===== src/rtl/serial_subtractor.sv =====
// serial_subtractor
//   Bit-serial two's-complement subtractor: diff = a - b - bin (mod 2^WIDTH).
//   It uses one full-subtractor cell and a borrow flop, and works LSB first
//   at one bit per clock. A start/busy/done handshake lets operations be
//   issued back to back.
//
//   state  | meaning
//   -------+--------------------------------------------------------------
//   IDLE   | waiting for start; a/b/bin are captured on the accepting edge
//   SHIFT  | one result bit per edge; busy=1
//   DONE   | one-cycle done pulse; diff/bout/ovf were updated on entry
//
// Ports
//   clk    in   system clock, rising edge
//   rst    in   synchronous active-high reset
//   start  in   request a subtraction (honoured only in IDLE)
//   a      in   minuend     [WIDTH]
//   b      in   subtrahend  [WIDTH]
//   bin    in   borrow-in
//   busy   out  operation in progress
//   done   out  single-cycle completion pulse
//   diff   out  result      [WIDTH], held until the next completion
//   bout   out  final borrow (unsigned a < b + bin)
//   ovf    out  signed overflow

module serial_subtractor #(
   parameter int WIDTH = 8
) (
   input  logic             clk,
   input  logic             rst,
   input  logic             start,
   input  logic [WIDTH-1:0] a,
   input  logic [WIDTH-1:0] b,
   input  logic             bin,
   output logic             busy,
   output logic             done,
   output logic [WIDTH-1:0] diff,
   output logic             bout,
   output logic             ovf
);

   localparam int CW = $clog2(WIDTH + 1);
   localparam logic [CW-1:0] CNT_LAST = CW'(WIDTH - 1);

   typedef enum logic [1:0] {
      S_IDLE  = 2'd0,
      S_SHIFT = 2'd1,
      S_DONE  = 2'd2
   } state_t;

   state_t           state_q, state_d;
   logic [WIDTH-1:0] a_sh_q, a_sh_d;
   logic [WIDTH-1:0] b_sh_q, b_sh_d;
   logic [WIDTH-1:0] res_q, res_d;
   logic             br_q, br_d;
   logic [CW-1:0]    cnt_q, cnt_d;
   logic             sign_a_q, sign_a_d;
   logic             sign_b_q, sign_b_d;
   logic [WIDTH-1:0] diff_q, diff_d;
   logic             bout_q, bout_d;
   logic             ovf_q, ovf_d;

   logic             a0, b0, d_bit, br_nxt;
   logic [WIDTH-1:0] res_shift;

   always_comb begin
      a0        = a_sh_q[0];
      b0        = b_sh_q[0];
      d_bit     = a0 ^ b0 ^ br_q;
      br_nxt    = (~a0 & b0) | (~(a0 ^ b0) & br_q);
      res_shift = {d_bit, res_q[WIDTH-1:1]};

      state_d  = state_q;
      a_sh_d   = a_sh_q;
      b_sh_d   = b_sh_q;
      res_d    = res_q;
      br_d     = br_q;
      cnt_d    = cnt_q;
      sign_a_d = sign_a_q;
      sign_b_d = sign_b_q;
      diff_d   = diff_q;
      bout_d   = bout_q;
      ovf_d    = ovf_q;

      case (state_q)
         S_IDLE: begin
            if (start) begin
               a_sh_d   = a;
               b_sh_d   = b;
               br_d     = bin;
               res_d    = '0;
               cnt_d    = '0;
               sign_a_d = a[WIDTH-1];
               sign_b_d = b[WIDTH-1];
               state_d  = S_SHIFT;
            end
         end
         S_SHIFT: begin
            a_sh_d = a_sh_q >> 1;
            b_sh_d = b_sh_q >> 1;
            res_d  = res_shift;
            br_d   = br_nxt;
            cnt_d  = cnt_q + CW'(1);
            if (cnt_q == CNT_LAST) begin
               // The final bit is the result MSB, so it decides the overflow test.
               diff_d  = res_shift;
               bout_d  = br_nxt;
               ovf_d   = (sign_a_q != sign_b_q) && (d_bit != sign_a_q);
               state_d = S_DONE;
            end
         end
         S_DONE: begin
            state_d = S_IDLE;
         end
         default: begin
            state_d = S_IDLE;
         end
      endcase
   end

   always_ff @(posedge clk) begin
      if (rst) begin
         state_q  <= S_IDLE;
         a_sh_q   <= '0;
         b_sh_q   <= '0;
         res_q    <= '0;
         br_q     <= 1'b0;
         cnt_q    <= '0;
         sign_a_q <= 1'b0;
         sign_b_q <= 1'b0;
         diff_q   <= '0;
         bout_q   <= 1'b0;
         ovf_q    <= 1'b0;
      end else begin
         state_q  <= state_d;
         a_sh_q   <= a_sh_d;
         b_sh_q   <= b_sh_d;
         res_q    <= res_d;
         br_q     <= br_d;
         cnt_q    <= cnt_d;
         sign_a_q <= sign_a_d;
         sign_b_q <= sign_b_d;
         diff_q   <= diff_d;
         bout_q   <= bout_d;
         ovf_q    <= ovf_d;
      end
   end

   assign busy = (state_q == S_SHIFT);
   assign done = (state_q == S_DONE);
   assign diff = diff_q;
   assign bout = bout_q;
   assign ovf  = ovf_q;

endmodule


===== config.mk =====
export PLATFORM = asap7
export DESIGN_NAME = serial_subtractor
export DESIGN_NICKNAME = d
export VERILOG_FILES = /design/src/rtl/serial_subtractor.sv
export SDC_FILE = /design/constraint.sdc
export NUM_CORES = 1
export LEC_CHECK = 0
export ABC_AREA = 1
export BUFFER_PORTS_ARGS = -buffer_cell BUFx2_ASAP7_75t_R
export CAP_MARGIN = 20
export CELL_PAD_IN_SITES_DETAIL_PLACEMENT = 0
export CELL_PAD_IN_SITES_GLOBAL_PLACEMENT = 1
export CORE_UTILIZATION = 41
export CORNER = WC
export DETAILED_ROUTE_END_ITERATION = 8
export GPL_ROUTABILITY_DRIVEN = 0
export PLACE_DENSITY_LB_ADDON = 0.25
export RECOVER_POWER = 50
export SYNTH_ARGS = -nofsm -noshare
export SYNTH_HDL_FRONTEND = slang
export SYNTH_SLANG_ARGS = --single-unit

===== constraint.sdc =====
# times in ps, capacitances in fF
create_clock -name clk -period 370 [get_ports clk]
set_input_delay 55.5 -clock clk [delete_from_list [all_inputs] [get_ports clk]]
set_output_delay 55.5 -clock clk [all_outputs]
set_load 0.5 [all_outputs]

; After elaboration in Yosys (flattened, before gate mapping)
; Cells that the tools add are included.
[word_totals]
reg_bits = 43
latch_bits = 0
mem_bits_rw = 0
mem_bits_ro = 0
input_bits = 20
output_inout_bits = 12
elab_cells = 46
memories = 0
[op_classes]
n_addsub = 1
n_mul = 0
div_mod_pow = 0
magnitude_cmp = 0
n_eq_ne = 7
shift = 0
muxes = 13
bitwise_logic = 7
n_reduce_logical = 7
[op_table]
columns = operator, count
row1 = case mux 8 bit (2 select lines), 3
row2 = two-way mux 8 bit, 3
row3 = case mux 4 bit (2 select lines), 1
row4 = AND reduction 2 bit, 4
row5 = "adder 4 x 1 -> 4 bit, second input constant", 1
row6 = "== test 4 x 3 -> 1 bit, second input constant", 1
row7 = two-way mux 2 bit, 2
row8 = two-way mux 4 bit, 1
row9 = case mux 2 bit (2 select lines), 1
row10 = bitwise AND 1 bit, 2
row11 = "== test 2 x 1 -> 1 bit, second input constant", 1
row12 = "== test 2 bit, second input constant", 1
row13 = zero test 2 bit, 1
row14 = != test 1 bit, 2
row15 = "!= test 2 x 1 -> 1 bit, second input constant", 1
row16 = "!= test 2 bit, second input constant", 1
row17 = NOT 1 bit, 2
row18 = case mux 1 bit (2 select lines), 1
row19 = nonzero test 2 bit, 1
row20 = bitwise XOR 1 bit, 2
row21 = logical AND 1 bit, 1
row22 = two-way mux 1 bit, 1
row23 = bitwise OR 1 bit, 1

; Depth between registers and ports, before layout
; Gate-level depths: netlist of run 1.
[depth]
ltp_word = 5
ltp_mapped = 7
mapped_depth_nobuf = 7

; Worst setup path before layout of run 1
; OpenSTA, ideal clock, no wires.
[synth_path]
path_kind = register to register
start = register b_sh_q[0]
end = register ovf_q, in the netlist ovf
setup_time_ps = 29.9
t_arrival_ps = 346.4
required_time_ps = 340.1
slack_ps = -6.3
path_stages_with_launch = 8
n_path_buf = 0
period_less_slack_ps = 376.3
path_cell_list = DFFHQNx1 > INVx1 > FAx1 > INVx1 > NAND3x1 > NAND2x1 > NAND2x1 > AOI21x1
[synth_between]
elab_chain_cells = 4
[synth_rtl]
columns = item, line
row1 = start: declaration, 53  ; logic [WIDTH-1:0] b_sh_q, b_sh_d;
row2 = start signal: assignment, 137  ; b_sh_q <= b_sh_d;
row3 = bitwise XOR 1 bit (2 in a row), 69  ; d_bit = a0 ^ b0 ^ br_q;
row4 = via d_bit, 63  ; logic a0, b0, d_bit, br_nxt;
row5 = != test 1 bit, 108  ; ovf_d = (sign_a_q != sign_b_q) && (d_bit != sign_a_q);
row6 = logical AND 1 bit, 108
row7 = end signal: assignment, 145  ; ovf_q <= ovf_d;
row8 = end: declaration, 61  ; logic ovf_q, ovf_d;
; The timed path passes the listed nets, and every way through them passes these cells.
; A chain may end at the register's enable or synchronous reset.

; Worst setup path after layout of run 1
[layout_path]
start = register state_q[0]
end = register a_sh_q[7]
[layout_between]
elab_chain_cells = 3
word_cells_on_any_way = 6
cone_classes = eq/ne: 2 / mux: 1 / reduce/logical: 3
[layout_rtl]
columns = item, line
row1 = start: declaration, 51  ; state_t state_q, state_d;
row2 = start signal: assignment, 135  ; state_q <= state_d;
row3 = == test 2 x 1 -> 1 bit / zero test 2 bit (equally long branches), 85  ; case (state_q)
row4 = nonzero test 2 bit (no source line) / != test 2 bit (equally long branches), --
row5 = AND reduction 2 bit (no source line), --
row6 = end signal: assignment, 136  ; a_sh_q <= a_sh_d;
row7 = end: declaration, 52  ; logic [WIDTH-1:0] a_sh_q, a_sh_d;
; Parallel ways exist; a longest one is shown, timed or not.

==> results.yml, run 1 <==
setup_path:
  r2r_cells: 6
  crit_type: "flip-flop to flip-flop"
  cpPeakStageDelay_ps: 91
  cp-end-kind: "flip-flop"
  rr_startpoint: "state_q[0]"
  crit_arrival_ps: 410
  start_kind: "flip-flop"
  setup.worst_path.start: "state_q[0]"
  cp_max_fo: 13
  crit_top_cell: "BUFx2"
  crit_required_ps: 424
  cp_slowest_cell: "DFFHQNx1"
  crit_chain: "BUFx3 -> NOR2x2 -> BUFx2 -> BUFx2 -> OR3x1 -> AOI21x1"
  r2r-end: "a_sh_q[7]"
  rrSetupSlack_ps: 13
grt:
  grt_max_degree: 24
  gr-total-overflow: 0
  grt_pass1_wl_um: 858
  grt_pass1_vias: 1980
  grt_usage_pct: 5.77
logic_synthesis:
  ys_seq_area_share_pct: 38.4
  syn_inst: 248
  ys_async_sr_fraction_pct: 0
  synthTopCellsByArea: "DFFHQNx1 38%, AOI21x1 17%, NAND2x1 9.6%, OAI21x1 9.5%, INVx1 5.6%"
  yosys.area.top_type_share_pct: 38.4
  synth_top_cell_by_area: "DFFHQNx1"
  synth-main-ff-cell: "DFFHQNx1"
  ys_ff_latch: 42
  synth_area_um2: 31.9
  ys_types: 22
  synth_nets: 269
  yosys_warnings: 1
  syn_avg_cell_area_um2: 0.129
timing:
  setup_viol: 0
  worst_pin_slew_ps: 209
  rsz0062_at_grt: "false"
  drv_slew: 0
  finClkSkew_ps: 7.03
  max_freq_ghz: 2.80
  fin_crit_sh_pct: 96.4
  whs_ps: 4.39
  final_hold_viol_count: 0
  finalSetupTns_ps: 0
  period_needed_ps: 357
  slew_headroom_pct: 34.8
final_layout:
  fillers: 441
  areaGrowthSynthToFinish_pct: 18.0
  final_cell_count_no_fill: 361
  layout-drive-gt1-share_pct: 26.3
  antenna_cells: 0
  finalInstanceArea_um2: 37.6
  nets: 319
pwr:
  p_leak_nw: 405
  finalPower_uw: 202
  ir_drop_mv: 1.68
  pwr_density_cell_nw_per_um2: 5360
drt:
  first_pass_iters: 3
  drt-total-wl_um: 504
  vias_per_cell: 5.63
  wl_per_cell_um: 1.40
  drc_errors: 0
  antenna_left: 0
  drt-initial-drc-count: 32
  vias: 2031
min_path:
  hold_path_depth: 3
  min_to: "b_sh_q[3]"
  hold_class: "input port to flip-flop"
  hold_path_startpoint: "b[3]"
floorplanning:
  ioPinCount: 32
  die_y_um: 10.8
  fp.dieW_um: 10.8
  rows: 32
  dieArea_um2: 117
  start_util_pct: 42.2
  core_um2: 75.6
job:
  drv_cap: 0
placed_design:
  portBuffers: 31
  placed_cells: 343
  dp_hpwl_um: 370
  dpl-instance-area_um2: 36.1
clocking:
  clockBufferDepth: 2
  cts_tree: "done"
  cts_buffers: 5
  root_buffer: "BUFx2"
  clk_pin_slew_ps: 56
  clk_latency_ps: 78
  clkSinkCount: 42
  h-tree-depth: 2
run_status:
  outcome: "completed"
cells by family after synthesis:
logic type,after synthesis,share of synthesized area [%]
AO/OA/AOI/OAI,88,32.7
adder cells (fa/ha/maj),1,0.640
flip-flops,42,38.4
buffers and inverters,57,10.2
AND/OR/NAND/NOR,60,18.1
cells in the final DEF (no fill, tap or decap), drive strengths merged:
cell    instances
AND2            1
AND3            3
AO21            2
AOI21          46
AOI211          2
AOI22           6
BUF            62
DFFHQN         42
FA              1
INV            44
NAND2          36
NAND3           2
NOR2           15
NOR3            1
OA21            6
OAI21          26
OR3             2
cells in the mapped netlist, types with 3 or more instances:
cell / count
NAND2x1: 35
NOR2x1: 13
DFFHQNx1: 42
AND3x1: 3
BUFx2: 7
INVx1: 41
AOI21x1: 46
OA21x2: 6
OAI21x1: 26
INVx2: 3
AOI22x1: 6
BUFx6f: 4
worst max-delay path, delay by kind of cell, from the launching register on:
kind | cells | cell delay, ps
buffers and inverters | 3 | 136
flip-flops | 1 | 91
AND/OR/NAND/NOR | 2 | 85
AO/OA/AOI/OAI | 1 | 19
how the worst max path moves through the flow:
stage	slack, ps	cells after the start	end
after floorplan	1	7	ovf
after global placement	42	7	ovf
after detailed placement	40	7	ovf
after CTS	9	4	done
after global routing	2	6	a_sh_q[7]
final	13	6	a_sh_q[7]
per-layer routing:
layer	vias to the layer above	share of wire (%)	wire length [um]	global-route usage [%]
M2	1077	46	231	13.7
M5	0	3.2	16	1.59
M7	-	0	0	0
M4	20	5.6	28	2.28
M3	49	45	227	10.7
M6	0	0	0	0
M1	885	-	-	-
sequential cells by signal, indices dropped and copies added, names as in the netlist:
signal / flops
bout: 1
diff: 8
sign_a_q: 1
br_q: 1
sign_b_q: 1
cnt_q: 4
ovf: 1
state_q: 2
b_sh_q: 8
a_sh_q: 8
res_q: 7
layout make-up:
| class | instances | area [um^2] | area share [%] |
|---|---|---|---|
| well taps | 64 | 1.87 | 4.96 |
| inverters | 44 | 2.00 | 5.31 |
| repair buffers | 56 | 4.64 | 12.3 |
| flip-flops and latches | 42 | 12.2 | 32.6 |
| clock buffers | 6 | 0.481 | 1.28 |
| multi-input cells | 149 | 16.4 | 43.6 |
report_power, final:
group | switching (mW) | internal (mW)
clock | 0.0314 | 0.0147
combinational | 0.0258 | 0.0165
sequential | 0.00221 | 0.111
total | 0.0594 | 0.142
metrics by stage:
stage,util [%],worst slack (ps)
2_1_floorplan,-,1.46
3_3_place_gp,47.8,42.5
3_5_place_dp,47.8,39.7
4_1_cts,49.1,9.23
5_1_grt,49.8,2.03
6_report,49.8,13.3
timing repair:
item                                    4_1_cts  5_1_grt
hold buffers                                  0        6
endpoints found under the setup margin        1        2
hold endpoints to repair                      0        6
gates resized for setup                       3        1
pin swaps                                     0        1
setup buffers                                 3        2
cloned                                        1        0
(Power assumes the default switching activity.)
==> run 2, diff against run 1 <==
Settings changed: CORE_UTILIZATION 41 to 49.
Clock period 370 ps to 414 ps, I/O delays scaled along.
==> run 2 against run 1 <==
Flip-flop and latch count stayed put. Clock power up 13%. First-iteration DRC count fell by 19%. Global-route usage is 0.61 points higher. Cell area fell by 3.4%. Final cell count fell by 4.7%. Highest routed layer unchanged.
==> results.yml, run 2 (synthesis results as in run 1) <==
timing:
  worst_pin_slew_ps: 204
  finClkSkew_ps: 8.85
  max_freq_ghz: 2.54
  period_needed_ps: 394
  setup_viol: 0
  drv_slew: 0
  finalSetupTns_ps: 0
  rsz0062_at_grt: "false"
  final_hold_viol_count: 0
  fin_crit_sh_pct: 95.2
  whs_ps: 7.09
  slew_headroom_pct: 36.2
setup_path:
  crit_buf_inv: 3
  crit_chain: "BUFx2 -> NOR2x2 -> BUFx6f -> BUFx2"
  cp.depth: 4
  crit_arrival_ps: 332
  cp-end-kind: "output port"
  r2r-end: "a_sh_q[3]"
  start_kind: "flip-flop"
  setup.worst_path.start: "state_q[0]"
  endpoint: "busy"
  crit_top_cell: "BUFx2"
  crit_type: "flip-flop to output port"
  cp_slowest_cell: "DFFHQNx1"
  timing.critical_path.max_delay_family: "buffers and inverters"
  r2r_cells: 6
  cp_max_fo: 17
  crit_required_ps: 352
  rrSetupSlack_ps: 27
  cpPeakStageDelay_ps: 92
  rr_startpoint: "state_q[1]"
placed_design:
  portBuffers: 31
  dpl-instance-area_um2: 35.3
  placed_cells: 333
  dp_hpwl_um: 355
floorplanning:
  core_um2: 62.6
  fp.dieW_um: 10.1
  die_y_um: 10.1
  start_util_pct: 50.9
  rows: 29
  dieArea_um2: 101
  ioPinCount: 32
pwr:
  switching_share_pct: 28.5
  internal_power_uw: 134
  ir_drop_mv: 1.29
  p_sw_uw: 53.8
  seqPwrFrac_pct: 53.5
  pwr_density_cell_nw_per_um2: 5190
  finalPower_uw: 189
  p_leak_nw: 383
  clkPwrFrac_pct: 27.7
  p_comb_share_pct: 18.8
final_layout:
  final_cell_count_no_fill: 344
  areaGrowthSynthToFinish_pct: 14.0
  antenna_cells: 0
  multi_input_area_um2: 16.4
  fillers: 380
  layout-drive-gt1-share_pct: 22.7
  finalInstanceArea_um2: 36.3
  final_cell_mix: "46 x AOI21x1, 46 x BUFx2, 42 x DFFHQNx1, 41 x INVx1, 35 x NAND2x1"
  nets: 306
  regArea_um2: 12.2
grt:
  grt_usage_pct: 6.38
  grt_pass1_wl_um: 835
  grt_pass1_vias: 1976
  gr-total-overflow: 0
  grt_max_degree: 24
drt:
  drt-total-wl_um: 490
  first_pass_iters: 2
  vias_per_cell: 5.92
  drt-initial-drc-count: 26
  wl_per_cell_um: 1.42
  vias: 2037
  drc_errors: 0
  antenna_left: 0
min_path:
  hold_path_depth: 3
  hold_path_startpoint: "b[2]"
  hold_class: "input port to flip-flop"
clocking:
  clockBufferDepth: 2
  clk_latency_ps: 80
  h-tree-depth: 2
  clkSinkCount: 42
  clk_pin_slew_ps: 60
  cts_buffers: 5
  cts_tree: "done"
  root_buffer: "BUFx2"
  cts_hold_buffers: 0
run_status:
  outcome: "completed"
job:
  drv_cap: 0
==> run 2: changes by cell type in the layout (fill, tap and decap cells not counted) <==
cell     before  now
BUFx10        0    1
BUFx12f       1    0
BUFx2        51   46
BUFx3         5    1
BUFx6f        4    2
INVx1        39   41
INVx2         5    3
==> run 2: layout make-up <==
class	instances	share of cell area, %
Inverter	44	5.42
Multi-Input combinational cell	149	45.1
Sequential cell	42	33.7
Timing Repair Buffer	43	9.07
Tap cell	58	4.65
Clock buffer	8	2.09
==> run 2: worst register-to-register path, delay by kind of cell (launching register included) <==
| kind | cells | stage delay (ps) |
|---|---|---|
| simple gates | 2 | 66 |
| buf+inv | 2 | 134 |
| compound gates | 2 | 66 |
| flops | 1 | 97 |
==> run 2: metrics by stage <==
stage | worst slack [ps] | util [%]
floorplan | 37.7 | -
global route | 3.69 | 58.1
finish | 19.8 | 58.1
CTS | 6.18 | 57.9
global placement | 69.3 | 56.5
detailed placement | 63.2 | 56.5
==> run 2: power by group through the flow <==
stage                     clock, mW  sequential [mW]  combinational [mW]
final                        0.0523            0.101              0.0355
after global routing         0.0549            0.101              0.0376
after CTS                    0.0531            0.101              0.0354
after detailed placement          0            0.105              0.0351
after global placement            0            0.105              0.0350
after floorplan                   0            0.105              0.0290
==> run 2: worst min-delay path by stage <==
stage | to | slack [ps]
2_1_floorplan | a_sh_q[4] | 74
3_3_place_gp | ovf | 93
3_5_place_dp | diff[3] | 93
4_1_cts | a_sh_q[4] | 7
5_1_grt | a_sh_q[4] | 4
6_report | b_sh_q[2] | 7
==> run 2: routing by layer <==
metal	GRT usage [%]	vias up	wire, um
M1	-	861	-
M3	12.4	59	230
M5	1.94	0	17
M2	14.4	1094	208
M7	0	-	0
M4	2.31	23	34
M6	0	0	0
==> run 2: timing repair <==
item	CTS	global route
endpoints found under the setup margin	1	1
gates resized for setup	2	1
setup buffers	2	1
==> run 3, diff against run 2 <==
Settings changed: ABC_AREA 1 to not set, CORE_UTILIZATION 49 to 48, REMOVE_ABC_BUFFERS set to 1.
==> run 3 against run 2 <==
Worst setup slack worse by 6.3 ps. Combinational power is 22% lower. First-iteration DRC count is 27% higher. Sequential share of layout area is 3.3 points higher. Critical path type unchanged. Critical endpoint unchanged.
==> results.yml, run 3 <==
final_layout:
  layout_commonest_cell: "BUFx2"
  nets: 290
  fillers: 369
  antenna_cells: 0
  finalInstanceArea_um2: 33.1
  areaGrowthSynthToFinish_pct: 6.82
  final_cell_mix: "47 x BUFx2, 42 x DFFHQNx1, 41 x INVx1, 30 x NAND2x1, 26 x OA211x2"
  layout-drive-gt1-share_pct: 36.7
grt:
  gr-total-overflow: 0
  grt_usage_pct: 6.08
  grt_max_degree: 27
  grt_pass1_vias: 1877
  grt_pass1_wl_um: 788
drt:
  drc_errors: 0
  drt-total-wl_um: 478
  vias_per_cell: 6.04
  vias: 1980
  first_pass_iters: 2
  wl_per_cell_um: 1.46
  wl_m3_um: 226
  wl_m4_um: 39
  antenna_left: 0
  drt-m2-wl_um: 197
  drt-initial-drc-count: 33
timing:
  finClkSkew_ps: 8.41
  setup_ws_ps: 13.6
  slew_headroom_pct: 58.7
  drv_slew: 0
  setup_viol: 0
  worst_pin_slew_ps: 132
  period_needed_ps: 400
  max_freq_ghz: 2.50
  fin_crit_sh_pct: 96.7
  final_hold_viol_count: 0
setup_path:
  crit_type: "flip-flop to output port"
  cp-end-kind: "output port"
  timing.critical_path.max_delay_family: "buffers and inverters"
  cp_slowest_cell: "DFFHQNx1"
  cp_max_fo: 14
  crit_chain: "BUFx6f -> NAND2x1 -> BUFx6f -> INVx1 -> BUFx2"
  crit_top_cell: "BUFx6f"
  start_kind: "flip-flop"
  cpPeakStageDelay_ps: 98
  crit_required_ps: 352
  crit_arrival_ps: 338
  crit_buf_inv: 4
logic_synthesis:
  synthTopCellsByArea: "DFFHQNx1 40%, OA211x2 9.8%, NAND2x1 8.5%, BUFx2 7.3%, INVx1 5.8%"
  synth_area_um2: 31.0
  ys_async_sr_fraction_pct: 0
  synth_most_common_cell: "DFFHQNx1"
  yosys_warnings: 1
  synth_top_cell_by_area: "DFFHQNx1"
  yosys.area.top_type_share_pct: 39.5
  ys_seq_area_share_pct: 39.5
  syn_avg_cell_area_um2: 0.121
  synthTopCellsByCount: "42 x DFFHQNx1, 41 x INVx1, 31 x BUFx2"
  ys_types: 21
  syn_inst: 257
  ys_ff_latch: 42
  synth-main-ff-cell: "DFFHQNx1"
clocking:
  cts_buffers: 5
  clk_latency_ps: 81
  h-tree-depth: 2
  cts_tree: "done"
  clkSinkCount: 42
  root_buffer: "BUFx2"
  clk_pin_slew_ps: 59
  clockBufferDepth: 2
pwr:
  pwr_density_cell_nw_per_um2: 5430
  p_leak_nw: 407
  ir_drop_mv: 1.51
  finalPower_uw: 180
floorplanning:
  core_um2: 62.6
  fp.dieW_um: 10.0
  die_y_um: 10.0
  dieArea_um2: 101
  start_util_pct: 49.5
  rows: 29
  ioPinCount: 32
placed_design:
  dpl-instance-area_um2: 31.9
  portBuffers: 31
  dp_hpwl_um: 317
  dp_slack_ps: 45.7
min_path:
  hold_class: "input port to flip-flop"
run_status:
  outcome: "completed"
job:
  drv_cap: 0
run 3: changes by cell type after synthesis, sizes merged, moves of 6 or more:
cell,previous run,this run
AO21,2,16
NOR2,15,6
AND3,3,18
AOI22,6,0
AND2,1,10
OA211,0,26
BUF,13,42
AO32,0,8
OAI21,26,2
NAND2,36,30
AOI21,46,1
run 3: stage by stage:
step | std cells | TNS [ps] | util, % | hold WS [ps]
finish | 328 | 0 | 52.9 | 5.17
global route | 328 | -1.16 | 52.9 | 0.0138
CTS | 328 | 0 | 52.8 | 3.06
detailed placement | 316 | 0 | 51.0 | 103
global placement | 316 | 0 | 51.0 | 102
floorplan | 215 | -2602 | - | 53.4
run 3: cell type report:
type / count / area (um^2) / share of cell area [%]
multi-input cells: 131 / 12.9 / 39.0
flip-flops and latches: 42 / 12.2 / 37.0
repair buffers: 47 / 3.67 / 11.1
inverters: 42 / 1.87 / 5.64
well taps: 58 / 1.69 / 5.11
clock buffers: 8 / 0.714 / 2.16
run 3: timing repair:
item                                    4_1_cts  5_1_grt
endpoints found under the hold margin         0        0
cloned                                        1        0
gates resized for setup                       5        1
hold buffers                                  0        0
endpoints found under the setup margin        1        1
setup buffers                                 3        0
run 3: where the power goes:
part | total [mW] | switching [mW] | internal (mW)
clock | 0.0501 | 0.0302 | 0.0199
combinational | 0.0276 | 0.0131 | 0.0142
sequential | 0.102 | 0.00278 | 0.0990
total | 0.180 | 0.0461 | 0.133
run 3: path summary, 6_finish.rpt:
kind | from | slack (ps) | endpoint | cells after the start
worst min-delay path | rst | 5 | cnt_q[1] | 2
worst max-delay path | state_q[1] | 14 | busy | 5
worst min register to register | a_sh_q[7] | 103 | a_sh_q[7] | 2
worst max register to register | state_q[1] | 15 | diff[3] | 7
run 3: cell families after synthesis:
kind of cell               count (synthesis)  synth area share [%]
adders and majority gates                  1                 0.659
DFF                                       42                  39.5
AOI/OAI and AO/OA                         61                  21.2
and+or+nand+nor                           69                  19.8
buffers and inverters                     84                  18.8
run 3: metal layers:
metal | up-vias | track usage, % | part of all wire [%]
M1 | 837 | - | -
M2 | 1037 | 13.0 | 41
M3 | 86 | 12.1 | 47
M4 | 20 | 2.61 | 8.2
M5 | 0 | 1.96 | 2.9
M6 | 0 | 0 | 0
M7 | - | 0 | 0
run 3: worst register-to-register path, delay by kind of cell (launching register included):
kind | cells | stage delay, ps
simple gates | 2 | 100
flops | 1 | 97
compound gates | 1 | 41
buf+inv | 4 | 141
